`src/rtl/mux8way_pkg.sv`:
```
// Shared constants and state encoding for the 8-way TDM mux.
// Small helpers used by the arbiter and the top level.
package mux8way_pkg;

  localparam int NUM_CH = 8;
  localparam int SEL_W  = 3;

  typedef enum logic {
    EMPTY = 1'b0,
    FULL  = 1'b1
  } state_t;

  function automatic logic [SEL_W-1:0] next_ptr(
    input logic [SEL_W-1:0] g
  );
    return g + SEL_W'(1);
  endfunction

  function automatic logic [NUM_CH-1:0] onehot(
    input logic [SEL_W-1:0] idx
  );
    logic [NUM_CH-1:0] v;
    v = '0;
    v[idx] = 1'b1;
    return v;
  endfunction

endpackage

```
`src/rtl/rr_arbiter8.sv`:
```
// Combinational round-robin search over 8 requesters.
// Grant is the first valid channel at or after ptr, modulo 8.
module rr_arbiter8
  import mux8way_pkg::*;
(
  input  logic [NUM_CH-1:0] valid,
  input  logic [SEL_W-1:0]  ptr,
  output logic [SEL_W-1:0]  grant,
  output logic              any
);

  // Walk from the far end so the nearest hit wins.
  always_comb begin
    grant = ptr;
    for (int i = NUM_CH - 1; i >= 0; i--) begin
      logic [SEL_W-1:0] idx;
      idx = ptr + SEL_W'(i);
      if (valid[idx]) begin
        grant = idx;
      end
    end
  end

  assign any = |valid;

endmodule

```
`src/rtl/mux8way_tdm.sv`:
```
// 8-to-1 time-division mux: round-robin merge of valid/ready
// channels into one registered stream tagged with its source.
module mux8way_tdm
  import mux8way_pkg::*;
#(
  parameter int WIDTH = 16
) (
  input  logic                    clk,
  input  logic                    reset,
  input  logic [NUM_CH*WIDTH-1:0] in_data,
  input  logic [NUM_CH-1:0]       in_valid,
  output logic [NUM_CH-1:0]       in_ready,
  output logic [WIDTH-1:0]        out_data,
  output logic [SEL_W-1:0]        out_sel,
  output logic                    out_valid,
  input  logic                    out_ready
);

  state_t           state_q;
  state_t           state_d;
  logic [SEL_W-1:0] ptr_q;
  logic [SEL_W-1:0] ptr_d;
  logic [WIDTH-1:0] data_q;
  logic [WIDTH-1:0] data_d;
  logic [SEL_W-1:0] sel_q;
  logic [SEL_W-1:0] sel_d;
  logic [SEL_W-1:0] grant;
  logic             any;
  logic             load;
  logic             take;

  rr_arbiter8 u_arb (
    .valid (in_valid),
    .ptr   (ptr_q),
    .grant (grant),
    .any   (any)
  );

  assign out_valid = (state_q == FULL);
  assign out_data  = data_q;
  assign out_sel   = sel_q;
  assign load      = !out_valid || out_ready;

  // Reset gates take so in_ready drops without waiting for clk.
  assign take     = load && any && !reset;
  assign in_ready = take ? onehot(grant) : '0;

  always_comb begin
    state_d = state_q;
    ptr_d   = ptr_q;
    data_d  = data_q;
    sel_d   = sel_q;
    if (take) begin
      data_d = in_data[grant*WIDTH +: WIDTH];
      sel_d  = grant;
      ptr_d  = next_ptr(grant);
    end
    unique case (state_q)
      EMPTY: begin
        if (take) state_d = FULL;
      end
      FULL: begin
        if (out_ready && !any) state_d = EMPTY;
      end
      default: state_d = EMPTY;
    endcase
  end

  always_ff @(posedge clk or posedge reset) begin
    if (reset) begin
      state_q <= EMPTY;
      ptr_q   <= '0;
      data_q  <= '0;
      sel_q   <= '0;
    end else begin
      state_q <= state_d;
      ptr_q   <= ptr_d;
      data_q  <= data_d;
      sel_q   <= sel_d;
    end
  end

endmodule
```
`config.mk`:
```
export PLATFORM = ihp-sg13g2
export DESIGN_NAME = mux8way_tdm
export DESIGN_NICKNAME = d
export VERILOG_FILES = /design/src/rtl/mux8way_pkg.sv /design/src/rtl/rr_arbiter8.sv /design/src/rtl/mux8way_tdm.sv
export SDC_FILE = /design/constraint.sdc
export NUM_CORES = 1
export LEC_CHECK = 0
export BUFFER_PORTS_ARGS = -buffer_cell sg13g2_buf_1
export CAP_MARGIN = 10
export CORE_MARGIN = 20
export CORE_UTILIZATION = 35
export CTS_CLUSTER_DIAMETER = 100
export DETAILED_ROUTE_END_ITERATION = 7
export PLACE_DENSITY_LB_ADDON = 0.3
export SYNTH_ARGS = -nofsm -noshare
export SYNTH_HDL_FRONTEND = slang
export SYNTH_HIERARCHICAL = 1
export SYNTH_SLANG_ARGS = --single-unit
export TNS_END_PERCENT = 30
```
`constraint.sdc`:
```
create_clock -name clk -period 5.4 [get_ports clk]
set_input_delay 0.81 -clock clk [delete_from_list [all_inputs] [get_ports clk]]
set_output_delay 0.81 -clock clk [all_outputs]
set_load 0.05 [all_outputs]
```
`ihp-sg13g2_excerpts/config.mk`:
```
# Some lines of ihp-sg13g2/config.mk
# A value set with ?= is a default, which the design's own settings replace.
export DONT_USE_CELLS += \
sg13g2_lgcp_1 \
sg13g2_sighold \
sg13g2_slgcp_1 \
sg13g2_dfrbp_2
export MIN_ROUTING_LAYER    ?= Metal2
export MAX_ROUTING_LAYER    ?= Metal5
```
`ihp-sg13g2_excerpts/tech.lef`:
```
# Some lines of ihp-sg13g2/lef/sg13g2_tech.lef
LAYER Metal2
  TYPE ROUTING ;
  DIRECTION VERTICAL ;
  PITCH 0.48 ;
  WIDTH 0.20 ;
END Metal2
LAYER Metal3
  TYPE ROUTING ;
  DIRECTION HORIZONTAL ;
  PITCH 0.42 ;
  WIDTH 0.20 ;
END Metal3
LAYER Metal4
  TYPE ROUTING ;
  DIRECTION VERTICAL ;
  PITCH 0.48 ;
  WIDTH 0.20 ;
END Metal4
LAYER Metal5
  TYPE ROUTING ;
  DIRECTION HORIZONTAL ;
  PITCH 0.42 ;
  WIDTH 0.20 ;
END Metal5
# Some lines of ihp-sg13g2/lef/sg13g2_stdcell.lef
SITE CoreSite
  CLASS CORE ;
  SIZE 0.48 BY 3.78 ;
END CoreSite
```
`ihp-sg13g2_excerpts/setRC.tcl`:
```
# Some lines of ihp-sg13g2/setRC.tcl
# Resistance in kohm and capacitance in pF, per um of wire. Final timing uses extracted values instead.
set_layer_rc -layer Metal2 -resistance 2.53519E-03 -capacitance 1.69121E-04
set_layer_rc -layer Metal3 -resistance 1.54329E-03 -capacitance 1.82832E-04
set_layer_rc -layer Metal4 -resistance 6.31424E-04 -capacitance 1.66454E-04
set_layer_rc -layer Metal5 -resistance 6.84051E-04 -capacitance 8.57431E-05
set_wire_rc -signal -resistance 2.07259E-03 -capacitance 1.73072E-04
set_wire_rc -clock -resistance 2.48603E-03 -capacitance 1.44812E-04
```
`ihp-sg13g2_excerpts/cells.lib`:
```
/* Parts of the Liberty data used for synthesis and timing (excerpt, values as in the source).
   Cells: for some kinds of gate, the type with the most instances after synthesis of the first run.
   It also covers part of the worst setup path after layout of the first run. Some of that path's
   arcs have their delay table, with only the index points near the path's slews and loads. Where
   several tables fit an arc's edges, the slowest sets its delay; tables that set no delay on this
   path are left out. The other tables are samples, cut to their first index points. Other cells,
   attributes and tables are omitted. */
/* ihp-sg13g2/lib/sg13g2_stdcell_typ_1p20V_25C.lib */
library (sg13g2_stdcell_typ_1p20V_25C) {
  delay_model : table_lookup;
  capacitive_load_unit (1,pf);
  leakage_power_unit : "1pW";
  time_unit : "1ns";
  voltage_unit : "1V";
  input_threshold_pct_fall : 50;
  input_threshold_pct_rise : 50;
  nom_temperature : 25;
  nom_voltage : 1.2;
  output_threshold_pct_fall : 50;
  output_threshold_pct_rise : 50;
  slew_lower_threshold_pct_fall : 20;
  slew_lower_threshold_pct_rise : 20;
  slew_upper_threshold_pct_fall : 80;
  slew_upper_threshold_pct_rise : 80;
  operating_conditions (sg13g2_stdcell_typ_1p20V_25C) {
    process : 1;
    temperature : 25;
    voltage : 1.2;
  }
  power_lut_template (POWER_7x7ds1) {
    variable_1 : input_transition_time;
    variable_2 : total_output_net_capacitance;
  }
  lu_table_template (TIMING_DELAY_7x7ds1) {
    variable_1 : input_net_transition;
    variable_2 : total_output_net_capacitance;
  }
  cell (sg13g2_a21oi_1) {
    area : 9.072;
    cell_leakage_power : 114.477;
    pin (Y) {
      direction : "output";
      function : "!((A1*A2)+B1)";
    }
    pin (A1) {
      direction : "input";
      capacitance : 0.00301392;
      rise_capacitance : 0.00298592;
      fall_capacitance : 0.00304192;
    }
    pin (A2) {
      direction : "input";
      capacitance : 0.00304949;
      rise_capacitance : 0.00309582;
      fall_capacitance : 0.00300316;
    }
    pin (B1) {
      direction : "input";
      capacitance : 0.00287829;
      rise_capacitance : 0.0029488;
      fall_capacitance : 0.00280779;
    }
  }
  cell (sg13g2_a221oi_1) {
    area : 14.5152;
    pin (Y) {
      direction : "output";
      function : "!((A1*A2)+(B1*B2)+C1)";
      timing () {
        related_pin : "B1";
        timing_sense : negative_unate;
        timing_type : combinational;
        when : "(A1 * !A2 * B2 * !C1)";
        cell_rise (TIMING_DELAY_7x7ds1) {
          index_1 ("0.0186, 0.0966, 0.174");
          index_2 ("0.001, 0.0234");
          values ( \
            "0.0954356, 0.296232", \
            "0.122105, 0.32595", \
            "0.141586, 0.351917" \
          );
        }
      }
    }
    pin (A1) {
      direction : "input";
      capacitance : 0.00296655;
      rise_capacitance : 0.00294125;
      fall_capacitance : 0.00299185;
    }
    pin (A2) {
      direction : "input";
      capacitance : 0.00300247;
      rise_capacitance : 0.00305076;
      fall_capacitance : 0.00295419;
    }
    pin (B1) {
      direction : "input";
      capacitance : 0.00292453;
      rise_capacitance : 0.00291621;
      fall_capacitance : 0.00293285;
    }
    pin (B2) {
      direction : "input";
      capacitance : 0.00302059;
      rise_capacitance : 0.00308525;
      fall_capacitance : 0.00295594;
    }
    pin (C1) {
      direction : "input";
      capacitance : 0.0028559;
      rise_capacitance : 0.00293337;
      fall_capacitance : 0.00277843;
    }
  }
  cell (sg13g2_buf_1) {
    area : 7.2576;
    pin (X) {
      direction : "output";
      function : "A";
      timing () {
        related_pin : "A";
        timing_sense : positive_unate;
        timing_type : combinational;
        cell_rise (TIMING_DELAY_7x7ds1) {
          index_1 ("0.0186, 0.0966, 0.174, 0.3294, 0.6408");
          index_2 ("0.0234, 0.039, 0.0648");
          values ( \
            "0.115315, 0.158891, 0.230819", \
            "0.149228, 0.192875, 0.26469", \
            "0.170779, 0.214343, 0.286279", \
            "0.202704, 0.246186, 0.317797", \
            "0.249008, 0.292117, 0.363637" \
          );
        }
      }
    }
    pin (A) {
      direction : "input";
      capacitance : 0.00226339;
      rise_capacitance : 0.00229273;
      fall_capacitance : 0.00223405;
    }
  }
  cell (sg13g2_mux2_1) {
    area : 18.144;
    pin (X) {
      direction : "output";
      function : "(!S*A0)+(S*A1)";
      timing () {
        related_pin : "A1";
        timing_sense : positive_unate;
        timing_type : combinational;
        cell_rise (TIMING_DELAY_7x7ds1) {
          index_1 ("0.0186, 0.0966, 0.174");
          index_2 ("0.001, 0.0234, 0.039");
          values ( \
            "0.0739772, 0.147182, 0.190821", \
            "0.10688, 0.181721, 0.225516", \
            "0.128941, 0.206308, 0.25024" \
          );
        }
      }
    }
    pin (A0) {
      direction : "input";
      capacitance : 0.00278055;
      rise_capacitance : 0.00282301;
      fall_capacitance : 0.00273808;
    }
    pin (A1) {
      direction : "input";
      capacitance : 0.00288461;
      rise_capacitance : 0.0029269;
      fall_capacitance : 0.00284232;
    }
    pin (S) {
      direction : "input";
      capacitance : 0.00505031;
      rise_capacitance : 0.00509659;
      fall_capacitance : 0.00500403;
    }
  }
  cell (sg13g2_mux4_1) {
    area : 38.1024;
    cell_leakage_power : 464.975;
    pin (X) {
      direction : "output";
      function : "(A0*(!S0*!S1))+(A1*(S0*!S1))+(A2*(!S0*S1))+(A3*(S0*S1))";
      internal_power () {
        related_pin : "S1";
        rise_power (POWER_7x7ds1) {
          index_1 ("0.0186, 0.0966, 0.174");
          index_2 ("0.001, 0.0234");
          values ( \
            "0.00743647, 0.00773567", \
            "0.00772987, 0.00809227", \
            "0.00800182, 0.00827592" \
          );
        }
      }
    }
    pin (A0) {
      direction : "input";
      capacitance : 0.0027824;
      rise_capacitance : 0.00282588;
      fall_capacitance : 0.00273892;
    }
    pin (A1) {
      direction : "input";
      capacitance : 0.00275974;
      rise_capacitance : 0.00280055;
      fall_capacitance : 0.00271894;
    }
    pin (A2) {
      direction : "input";
      capacitance : 0.00278105;
      rise_capacitance : 0.0028228;
      fall_capacitance : 0.0027393;
    }
    pin (A3) {
      direction : "input";
      capacitance : 0.00284281;
      rise_capacitance : 0.00288339;
      fall_capacitance : 0.00280222;
    }
    pin (S0) {
      direction : "input";
      capacitance : 0.00824878;
      rise_capacitance : 0.00983066;
      fall_capacitance : 0.0066669;
    }
    pin (S1) {
      direction : "input";
      capacitance : 0.00501805;
      rise_capacitance : 0.0050733;
      fall_capacitance : 0.0049628;
    }
  }
  cell (sg13g2_nand2_1) {
    area : 7.2576;
    pin (Y) {
      direction : "output";
      function : "!(A*B)";
      timing () {
        related_pin : "B";
        timing_sense : negative_unate;
        timing_type : combinational;
        cell_fall (TIMING_DELAY_7x7ds1) {
          index_1 ("0.0966, 0.174");
          index_2 ("0.001, 0.0234, 0.039");
          values ( \
            "0.0596944, 0.16506, 0.229528", \
            "0.0739712, 0.196359, 0.264002" \
          );
        }
      }
    }
    pin (A) {
      direction : "input";
      capacitance : 0.00288593;
      rise_capacitance : 0.00292764;
      fall_capacitance : 0.00284422;
    }
    pin (B) {
      direction : "input";
      capacitance : 0.00297812;
      rise_capacitance : 0.00309603;
      fall_capacitance : 0.0028602;
    }
  }
  cell (sg13g2_nor2_1) {
    area : 7.2576;
    cell_leakage_power : 82.9235;
    pin (Y) {
      direction : "output";
      function : "!(A+B)";
    }
    pin (A) {
      direction : "input";
      capacitance : 0.00304068;
      rise_capacitance : 0.00301218;
      fall_capacitance : 0.00306918;
    }
    pin (B) {
      direction : "input";
      capacitance : 0.00291906;
      rise_capacitance : 0.00299277;
      fall_capacitance : 0.00284534;
    }
  }
  cell (sg13g2_xnor2_1) {
    area : 14.5152;
    pin (Y) {
      direction : "output";
      function : "!(A^B)";
      timing () {
        related_pin : "B";
        timing_sense : non_unate;
        timing_type : combinational;
        cell_rise (TIMING_DELAY_7x7ds1) {
          index_1 ("0.0966, 0.174");
          index_2 ("0.0234, 0.039");
          values ( \
            "0.216223, 0.306536", \
            "0.250497, 0.341779" \
          );
        }
      }
    }
    pin (A) {
      direction : "input";
      capacitance : 0.00562179;
      rise_capacitance : 0.00565498;
      fall_capacitance : 0.0055886;
    }
    pin (B) {
      direction : "input";
      capacitance : 0.00508831;
      rise_capacitance : 0.00510961;
      fall_capacitance : 0.00506701;
    }
  }
}
```
# Cells and area after synthesis of the first run, for the excerpt's cell types
# synth_cells_by_type
cell_type	n	area_um2
mux4_1	32	1219.3
mux2_1	31	562.5
a21oi_1	31	281.2
nor2_1	29	210.5
nand2_1	13	94.3
a221oi_1	10	145.2
buf_1	8	58.1
xnor2_1	2	29.0
other types (26)	174	2886.3
all cells	330	5486.3

# Worst setup path after layout of the first run, arc by arc
# With extracted wires. A load is pins plus wire; the timer also models wire resistance, so a delay can differ from the table's value at that load.
# layout_launch
path_kind	input -> output
port_arrival_ns	0.8100
# layout_arcs
cell_type	arc	edges	input_wire_delay_ns	input_slew_ns	fanout	load_cap_pF	cell_delay_ns	t_out_ns
buf_1	A to X	rise to rise	0.0000	0.0001	8	0.0389	0.1501	0.9602
buf_1	A to X	rise to rise	0.0008	0.1638	8	0.0414	0.2182	1.1792
mux4_1	A1 to X	rise to rise	0.0002	0.1742	1	0.0033	0.2047	1.3841
mux2_1	A1 to X	rise to rise	0.0000	0.0392	2	0.0132	0.1228	1.5069
or3_1	A to X	rise to rise	0.0002	0.0685	1	0.0041	0.1000	1.6071
nand3_1	A to Y	rise to fall	0.0000	0.0295	1	0.0084	0.0931	1.7002
a221oi_1	B1 to Y	fall to rise	0.0001	0.0909	1	0.0068	0.1732	1.8736
xnor2_1	B to Y	rise to rise	0.0001	0.1509	4	0.0239	0.2431	2.1167
buf_1	A to X	rise to rise	0.0006	0.2265	6	0.0256	0.1874	2.3047
nand2_1	B to Y	rise to fall	0.0003	0.1113	3	0.0124	0.1177	2.4227
nor3_1	C to Y	fall to rise	0.0000	0.0966	1	0.0028	0.0963	2.5191
buf_1	A to X	rise to rise	0.0000	0.0866	1	0.0589	0.2426	2.7617
# layout_path_end
t_arrival_ns	2.7635
required_time_ns	4.5900
path_slack_ns	1.8265

==> flow_metrics.py, run 1 <==
metrics = {
    "timing": {
        "period_minus_slack_ns": 3.574,
        "finalSetupTns_ns": 0,
        "final-setup-viol-count": 0,
        "fanout_violations": 0,
        "skew_ns": 0.003709,
        "timing.fmax_mhz": 279.8,
        "rsz0062_at_grt": "false",
        "slew_violations": 0,
        "max-slew-margin-rel_pct": 86.09,
        "period_share_pct": 66.18,
        "final_hold_viol_count": 0,
        "worst_pin_slew_ns": 0.3489,
        "setup_slack_ns": 1.826,
    },
    "global_route": {
        "grt_pass1_wl_um": 22690,
        "grt_start_max_net_pins": 9,
        "grt_pass1_vias": 3336,
        "track_usage_pct": 7.396,
        "grt_antenna_before_repair": 0,
        "overflow": 0,
    },
    "placed_design": {
        "pre_cts_ws_ns": 1.793,
        "portBuffers": 166,
        "gp_congestion": 0.6515,
        "dp_hpwl_um": 13620,
    },
    "floorplan": {
        "dieArea_um2": 27290,
        "placeableCoreArea_um2": 15100,
        "dieWidth_um": 165.2,
        "ioPinCount": 167,
        "initial_core_util_pct": 36.35,
        "die_y_um": 165.2,
        "tap_cells": 0,
        "row_count": 32,
    },
    "clock_network": {
        "cts_htree_levels": 2,
        "cts_buffer_depth": 2,
        "ctsHoldBuffers": 0,
        "insertion_delay_ns": 0.19,
        "clockRootBuffer": "buf_4",
        "cts_tree": "built",
        "cts_buffers": 5,
        "postCtsSetupRepairBufs": 0,
        "clkTransAtPathRegs_ns": 0.05,
        "cts_resized": 0,
        "cts.sinks": 23,
    },
    "detailed_routing": {
        "wl_um": 15490,
        "route.detailed.drc": 0,
        "final_antenna_net_count": 0,
        "vias": 3129,
        "drt_iter0_drc": 187,
        "wl_metal3_um": 7856,
        "wl_metal4_um": 134,
        "post_drt_wl_per_cell_um": 30.13,
        "metal2_length_um": 7494,
        "dr.pass1.iters": 4,
        "vias_per_cell": 6.088,
    },
    "synthesis": {
        "syn_avg_cell_area_um2": 16.63,
        "synth_nets": 469,
        "ys_seq_area_share_pct": 20.54,
        "syn-instance-count": 330,
        "ys_types": 34,
        "ys.flop_type": "dfrbpq_1",
        "netlist_area_um2": 5487,
        "synth_warnings": 4,
        "ys_ff_latch": 23,
    },
    "setup_path": {
        "arrival_ns": 2.76,
        "required_ns": 4.59,
        "start_kind": "input pin",
        "end_kind": "output port",
        "crit_chain": "buf_1 > buf_1 > mux4_1 > mux2_1 > or3_1 > nand3_1 > a221oi_1 > xnor2_1 > buf_1 > nand2_1 > nor3_1 > buf_1",
        "path_common_cell": "buf_1",
        "worstPathMaxFanout": 8,
        "max_stage_delay_ns": 0.24,
        "cp_slowest_cell": "xnor2_1",
        "critPathKind": "in -> out",
    },
    "final_layout": {
        "final_net_count": 654,
        "final_common_cell": "buf_1",
        "drive_gt1_share_pct": 1.946,
        "area_delta_synth_final_pct": 18.22,
        "num_antenna_cells": 0,
        "mostFrequentLayoutCells": "buf_1 (217), mux4_1 (32), mux2_1 (31), a21oi_1 (31), nor2_1 (29)",
    },
    "min_path": {
        "hold_path.class": "reg -> reg",
    },
    "run": {
        "maxCapViolCount": 0,
    },
    "status": {
        "status": "finished clean",
    },
}
[flip-flops by register name, indices dropped and copies added, names as in the netlist]
name and flops:
out_data 16, out_sel 3, ptr_q 3, out_valid 1
[critical path, delay by kind of cell]
kind                      cells  cell delay [ns]
muxes                         2             0.32
AOI/OAI and AO/OA             1             0.17
and+or+nand+nor               4             0.41
xor gates and xnor gates      1             0.24
buffers and inverters         4             0.80
[path summary, 6_finish.rpt]
path | depth (start not counted) | from | slack, ns | to
min in group asynchronous | 3 | reset | 1.06 | out_sel[0]
worst min-delay path | 2 | out_data[7] | 0.30 | out_data[7]
worst max register to register | 16 | ptr_q[0] | 2.05 | out_data[3]
worst max-delay path | 12 | in_valid[7] | 1.83 | in_ready[2]
max in group asynchronous | 4 | reset | 4.08 | ptr_q[0]
worst min register to register | 2 | out_data[7] | 0.30 | out_data[7]
[cell type report]
class | count | area, µm²
timing repair buffer | 217 | 1575
inverter | 14 | 78.02
multi-input combinational | 254 | 3629
fill | 949 | 8609
clock buffer | 5 | 72.58
clock inverter | 1 | 5.443
sequential | 23 | 1127
[stage by stage]
step	util, %	instances	hold slack [ns]	instance area, µm²
floorplan	-	330	0.2904	5487
global placement	42.45	508	0.2860	6408
detailed placement	42.45	508	0.2929	6408
CTS	42.97	514	0.3070	6486
global route	42.97	514	0.3148	6486
finish	42.97	514	0.2992	6486
[cells in the mapped netlist, types with 2 or more instances]
cell | n | area, µm²
or3_1 | 3 | 38.10
buf_1 | 8 | 58.06
mux4_1 | 32 | 1219
nand2_1 | 13 | 94.35
nand2b_1 | 9 | 81.65
nor4_1 | 4 | 43.55
xnor2_1 | 2 | 29.03
a21oi_1 | 31 | 281.2
dfrbpq_1 | 23 | 1127
buf_4 | 7 | 101.6
a21o_1 | 5 | 63.50
a221oi_1 | 10 | 145.2
o21ai_1 | 19 | 172.4
mux2_2 | 2 | 39.92
nor3_1 | 13 | 117.9
nor2b_1 | 17 | 154.2
nor2_1 | 29 | 210.5
nand4_1 | 2 | 21.77
buf_2 | 14 | 127.0
a22oi_1 | 12 | 130.2
buf_8 | 4 | 94.35
mux2_1 | 31 | 562.5
inv_1 | 13 | 70.76
and2_1 | 4 | 36.29
or4_1 | 2 | 29.03
buf_16 | 6 | 272.2
and3_1 | 2 | 25.40
nand3_1 | 6 | 54.43
or2_1 | 2 | 18.14
[metal layers]
| layer | up-vias | global-route usage (%) | part of all wire, % |
|---|---|---|---|
| Metal5 | - | 0 | 0 |
| Metal1 | 1654 | - | - |
| Metal3 | 38 | 13.16 | 51 |
| Metal2 | 1437 | 16.78 | 48 |
| Metal4 | 0 | 0 | 0.87 |
[logic make-up after synthesis]
logic type,after synthesis,share of synthesized area (%)
AOI/OAI and AO/OA,77,14.44
muxes,65,33.20
DFF,23,20.54
and+or+nand+nor,109,17.69
buffers and inverters,53,13.33
xor gates and xnor gates,3,0.7937
Power of run 1 is left out: the tool's default activity adds up to more than one toggle a clock period on the data nets, which glitch-free logic cannot reach.
==> inputs of run 2 (changes only) <==
==> constraint.sdc (replaced) <==
create_clock -name clk -period 3.3 [get_ports clk]
set_input_delay 0.495 -clock clk [delete_from_list [all_inputs] [get_ports clk]]
set_output_delay 0.495 -clock clk [all_outputs]
set_load 0.05 [all_outputs]
==> run 2 against run 1 <==
Worst hold slack worse by 0.0024 ns. Setup slack worse by 1.4 ns. Cell area is 0.48% higher. Clock-buffer cell count stayed put. Wire length is 0.33% higher. Core utilization is 0.20 points higher. First-iteration DRC count is 1.6% higher. Sequential cell count stayed put. Clock skew hardly changed. Non-clock buffer count is 4 higher. Critical path type is now reg -> out. Cell count is 0.78% higher. Die area stayed put.
==> flow_metrics.py, run 2 (same netlist as run 1, synthesis figures left out) <==
metrics = {
    "setup_path": {
        "start_kind": "register",
        "end_kind": "output port",
        "max_stage_delay_ns": 0.27,
        "cp_slowest_cell": "xnor2_1",
        "required_ns": 2.80,
        "arrival_ns": 2.37,
        "r2r_slack_ns": 0.49,
        "path_common_cell": "buf_1",
        "crit_chain": "buf_1 > buf_1 > inv_2 > nor4_1 > or4_1 > nand3_1 > a221oi_1 > xnor2_1 > nand2_1 > nor3_1 > buf_1",
        "reg2reg_from": "ptr_q[0]",
        "worstPathMaxFanout": 8,
        "startpoint": "ptr_q[0]",
        "critPathKind": "reg -> out",
    },
    "global_route": {
        "grt_pass1_wl_um": 23320,
        "track_usage_pct": 7.551,
        "grt_pass1_vias": 3429,
        "grt_antenna_before_repair": 0,
        "grt_start_max_net_pins": 9,
        "overflow": 0,
    },
    "status": {
        "status": "finished clean",
    },
    "clock_network": {
        "clockRootBuffer": "buf_4",
        "insertion_delay_ns": 0.19,
        "cts.sinks": 23,
        "cts_htree_levels": 2,
        "postCtsSetupRepairBufs": 0,
        "clkTransAtPathRegs_ns": 0.04,
        "cts_tree": "built",
        "ctsHoldBuffers": 0,
        "cts_resized": 0,
        "cts_buffers": 5,
        "cts_buffer_depth": 2,
    },
    "run": {
        "maxCapViolCount": 0,
    },
    "final_layout": {
        "area_delta_synth_final_pct": 18.78,
        "final_common_cell": "buf_1",
        "fillerInstances": 952,
        "mostFrequentLayoutCells": "buf_1 (220), mux4_1 (32), mux2_1 (31), a21oi_1 (31), nor2_1 (29)",
        "final_net_count": 658,
        "largest_register_ffs": 16,
        "num_antenna_cells": 0,
        "drive_gt1_share_pct": 2.124,
    },
    "detailed_routing": {
        "wl_um": 15540,
        "metal2_length_um": 7313,
        "wl_metal3_um": 7925,
        "post_drt_wl_per_cell_um": 29.99,
        "final_antenna_net_count": 0,
        "drt_iter0_drc": 190,
        "wl_metal4_um": 297,
        "route.detailed.drc": 0,
        "vias_per_cell": 6.145,
        "dr.pass1.iters": 4,
        "vias": 3183,
    },
    "timing": {
        "worst_pin_slew_ns": 0.2960,
        "fanout_violations": 0,
        "skew_ns": 0.003341,
        "final_hold_viol_count": 0,
        "slew_violations": 0,
        "period_minus_slack_ns": 2.862,
        "rsz0062_at_grt": "false",
        "final-setup-viol-count": 0,
        "finalSetupTns_ns": 0,
        "max-slew-margin-rel_pct": 88.20,
        "period_share_pct": 86.74,
        "timing.fmax_mhz": 349.4,
    },
    "floorplan": {
        "die_y_um": 165.2,
        "tap_cells": 0,
        "row_count": 32,
        "ioPinCount": 167,
        "initial_core_util_pct": 36.35,
        "dieArea_um2": 27290,
        "placeableCoreArea_um2": 15100,
        "dieWidth_um": 165.2,
    },
    "placed_design": {
        "dp_hpwl_um": 13670,
        "gp_congestion": 0.6505,
        "portBuffers": 166,
    },
    "min_path": {
        "hp-start": "out_data[12]",
        "hold_path.class": "reg -> reg",
    },
}
run 2: layer usage:
| metal | up-vias | GRT usage [%] | part of all wire [%] |
|---|---|---|---|
| Metal1 | 1655 | - | - |
| Metal2 | 1469 | 17.36 | 47 |
| Metal3 | 59 | 13.26 | 51 |
| Metal4 | 0 | 0 | 1.9 |
| Metal5 | - | 0 | 0 |
run 2: layout make-up:
type / instances / area, µm² / share of cell area [%]
Sequential cell: 23 / 1127 / 17.29
Multi-Input combinational cell: 254 / 3629 / 55.68
Timing Repair Buffer: 221 / 1606 / 24.64
Clock inverter: 1 / 5.443 / 0.08352
Inverter: 14 / 78.02 / 1.197
Clock buffer: 5 / 72.58 / 1.114
run 2: worst paths after layout:
path                                 to  cells past startpoint
min in group asynchronous      ptr_q[2]                      2
hold / removal             out_data[12]                      2
hold reg to reg            out_data[12]                      2
setup / recovery            in_ready[3]                     11
max in group asynchronous   out_data[4]                      5
setup reg to reg            out_data[1]                     15
run 2: critical path: cells and delay by family, from the launching register on:
kind	cells	cell delay (ns)
flip-flops	1	0.21
buffers and inverters	4	0.79
AO/OA/AOI/OAI	1	0.20
XOR/XNOR	1	0.27
AND/OR/NAND/NOR	5	0.70
run 2: through the flow:
step	cell area [µm²]	util (%)	std cells	hold slack [ns]	setup WS [ns]
6_report	6517	43.17	518	0.2968	0.4376
5_1_grt	6517	43.17	518	0.3198	0.2253
4_1_cts	6517	43.17	518	0.2989	0.4450
3_5_place_dp	6439	42.66	512	0.2861	0.3557
3_3_place_gp	6439	42.66	512	0.2882	0.4387
2_1_floorplan	5487	-	330	0.2904	0.5291
Power of run 2 is left out for the same reason.
==> inputs of run 3 (changes only) <==
--- a/config.mk
+++ b/config.mk
@@ -11,7 +11,7 @@
 export CORE_UTILIZATION = 35
 export CTS_CLUSTER_DIAMETER = 100
 export DETAILED_ROUTE_END_ITERATION = 7
-export PLACE_DENSITY_LB_ADDON = 0.3
+export PLACE_DENSITY_LB_ADDON = 0.08
 export SYNTH_ARGS = -nofsm -noshare
 export SYNTH_HDL_FRONTEND = slang
 export SYNTH_HIERARCHICAL = 1
==> run 3 against run 2 <==
Worst hold slack improved by 0.0020 ns. Global-route usage decreased by 0.089 points. Sequential cell count unchanged. Setup slack got worse by 0.093 ns. Cell count decreased by 0.39%. Fmax decreased by 3.1%. Register-to-register slack improved by 0.07 ns. Non-clock buffer count decreased by 2. Clock skew increased by 0.0033 ns.
==> flow_metrics.py, run 3 (same netlist as run 1, synthesis figures left out) <==
metrics = {
    "detailed_routing": {
        "final_antenna_net_count": 0,
        "post_drt_wl_per_cell_um": 29.95,
        "dr.pass1.iters": 4,
        "wl_metal4_um": 305,
        "wl_um": 15450,
        "metal2_length_um": 8496,
        "vias_per_cell": 6.058,
        "top_layer": "Metal4",
        "route.detailed.drc": 0,
        "wl_metal3_um": 6651,
        "vias": 3126,
        "drt_iter0_drc": 228,
    },
    "setup_path": {
        "cp_slowest_cell": "dfrbpq_1",
        "crit_chain": "buf_2 > buf_1 > inv_2 > buf_1 > nor4_1 > or4_1 > nand3_1 > a221oi_1 > xnor2_1 > buf_1 > nand2_1 > nor3_1 > buf_8",
        "arrival_ns": 2.46,
        "end_kind": "output port",
        "required_ns": 2.80,
        "critPathCapture": "in_ready[2]",
        "r2r_cells": 15,
        "critPathKind": "reg -> out",
        "r2r-end": "out_data[1]",
        "r2r_slack_ns": 0.56,
        "max_stage_delay_ns": 0.25,
        "worstPathMaxFanout": 8,
        "path_common_cell": "buf_1",
        "reg2reg_from": "ptr_q[0]",
        "startpoint": "ptr_q[0]",
        "start_kind": "register",
    },
    "final_layout": {
        "largest_register_ffs": 16,
        "area_delta_synth_final_pct": 19.84,
        "final_net_count": 656,
        "regArea_um2": 1127,
        "drive_gt1_share_pct": 3.682,
        "fillerInstances": 957,
        "mostFrequentLayoutCells": "buf_1 (210), mux4_1 (32), mux2_1 (31), a21oi_1 (31), nor2_1 (29)",
        "num_antenna_cells": 0,
        "layout.cells.non_filler": 516,
        "final_common_cell": "buf_1",
        "multi_input_area_um2": 3629,
    },
    "timing": {
        "fanout_violations": 0,
        "period_share_pct": 89.56,
        "worst_pin_slew_ns": 0.3598,
        "final_hold_viol_count": 0,
        "final-setup-viol-count": 0,
        "timing.fmax_mhz": 338.4,
        "rsz0062_at_grt": "false",
        "max-slew-margin-rel_pct": 85.65,
        "skew_ns": 0.006634,
        "setup_slack_ns": 0.3446,
        "slew_violations": 0,
        "finalSetupTns_ns": 0,
        "period_minus_slack_ns": 2.955,
    },
    "floorplan": {
        "tap_cells": 0,
        "ioPinCount": 167,
        "dieArea_um2": 27290,
        "placeableCoreArea_um2": 15100,
        "die_y_um": 165.2,
        "dieWidth_um": 165.2,
        "row_count": 32,
        "initial_core_util_pct": 36.35,
    },
    "placed_design": {
        "portBuffers": 166,
        "dp_hpwl_um": 13500,
        "gp_congestion": 0.6257,
        "placed_cells": 510,
        "pre_cts_ws_ns": 0.4917,
    },
    "clock_network": {
        "postCtsSetupRepairBufs": 0,
        "cts_htree_levels": 2,
        "cts_buffer_depth": 2,
        "cts_resized": 0,
        "cts.sinks": 23,
        "clockRootBuffer": "buf_4",
        "ctsHoldBuffers": 0,
        "cts_buffers": 5,
        "clkTransAtPathRegs_ns": 0.05,
        "cts_tree": "built",
        "insertion_delay_ns": 0.19,
    },
    "global_route": {
        "overflow": 0,
        "grt_pass1_wl_um": 23010,
        "track_usage_pct": 7.463,
        "grt_start_max_net_pins": 9,
        "grt_antenna_before_repair": 0,
        "grt_pass1_vias": 3397,
    },
    "run": {
        "maxCapViolCount": 0,
    },
    "status": {
        "status": "finished clean",
    },
    "min_path": {
        "hold_path.class": "reg -> reg",
    },
}
run 3: cell types whose count changed in the layout (fill, tap and decap cells not counted), sizes merged:
cell,change
buf,-2
run 3: cell type report:
type                       count  area share [%]
clock buffer                   5           1.104
clock inverter                 1         0.08278
inverter                      14           1.187
multi-input combinational    254           55.19
sequential                    23           17.14
timing repair buffer         219           25.30
run 3: metrics by stage:
step           hold WS (ns)  cell area, µm²  util (%)
5_1_grt              0.3176            6575     43.56
4_1_cts              0.3064            6575     43.56
3_5_place_dp         0.2931            6497     43.04
3_3_place_gp         0.2870            6497     43.04
2_1_floorplan        0.2904            5487         -
6_report             0.2989            6575     43.56
run 3: per-layer routing:
| layer | vias up | global-route usage [%] |
|---|---|---|
| Metal2 | 1419 | 18.81 |
| Metal4 | 0 | 0.1857 |
| Metal1 | 1650 | - |
| Metal3 | 57 | 11.68 |
| Metal5 | - | 0 |
run 3: how the worst min path moves through the flow:
| stage | startpoint | to | slack (ns) | depth (start not counted) |
|---|---|---|---|---|
| detailed placement | out_sel[2] | out_sel[2] | 0.29 | 2 |
| finish | out_sel[2] | out_sel[2] | 0.30 | 2 |
| global placement | out_data[7] | out_data[7] | 0.29 | 2 |
| floorplan | ptr_q[1] | ptr_q[1] | 0.29 | 1 |
| CTS | out_sel[2] | out_sel[2] | 0.31 | 2 |
| global route | out_sel[2] | out_sel[2] | 0.32 | 2 |
run 3: worst max-delay path, delay by kind of cell (launching register included):
| kind | cells | cell delay, ns |
|---|---|---|
| buffers and inverters | 6 | 0.91 |
| AO/OA/AOI/OAI | 1 | 0.16 |
| flip-flops | 1 | 0.25 |
| XOR/XNOR | 1 | 0.24 |
| AND/OR/NAND/NOR | 5 | 0.71 |
Power of run 3 is left out for the same reason.
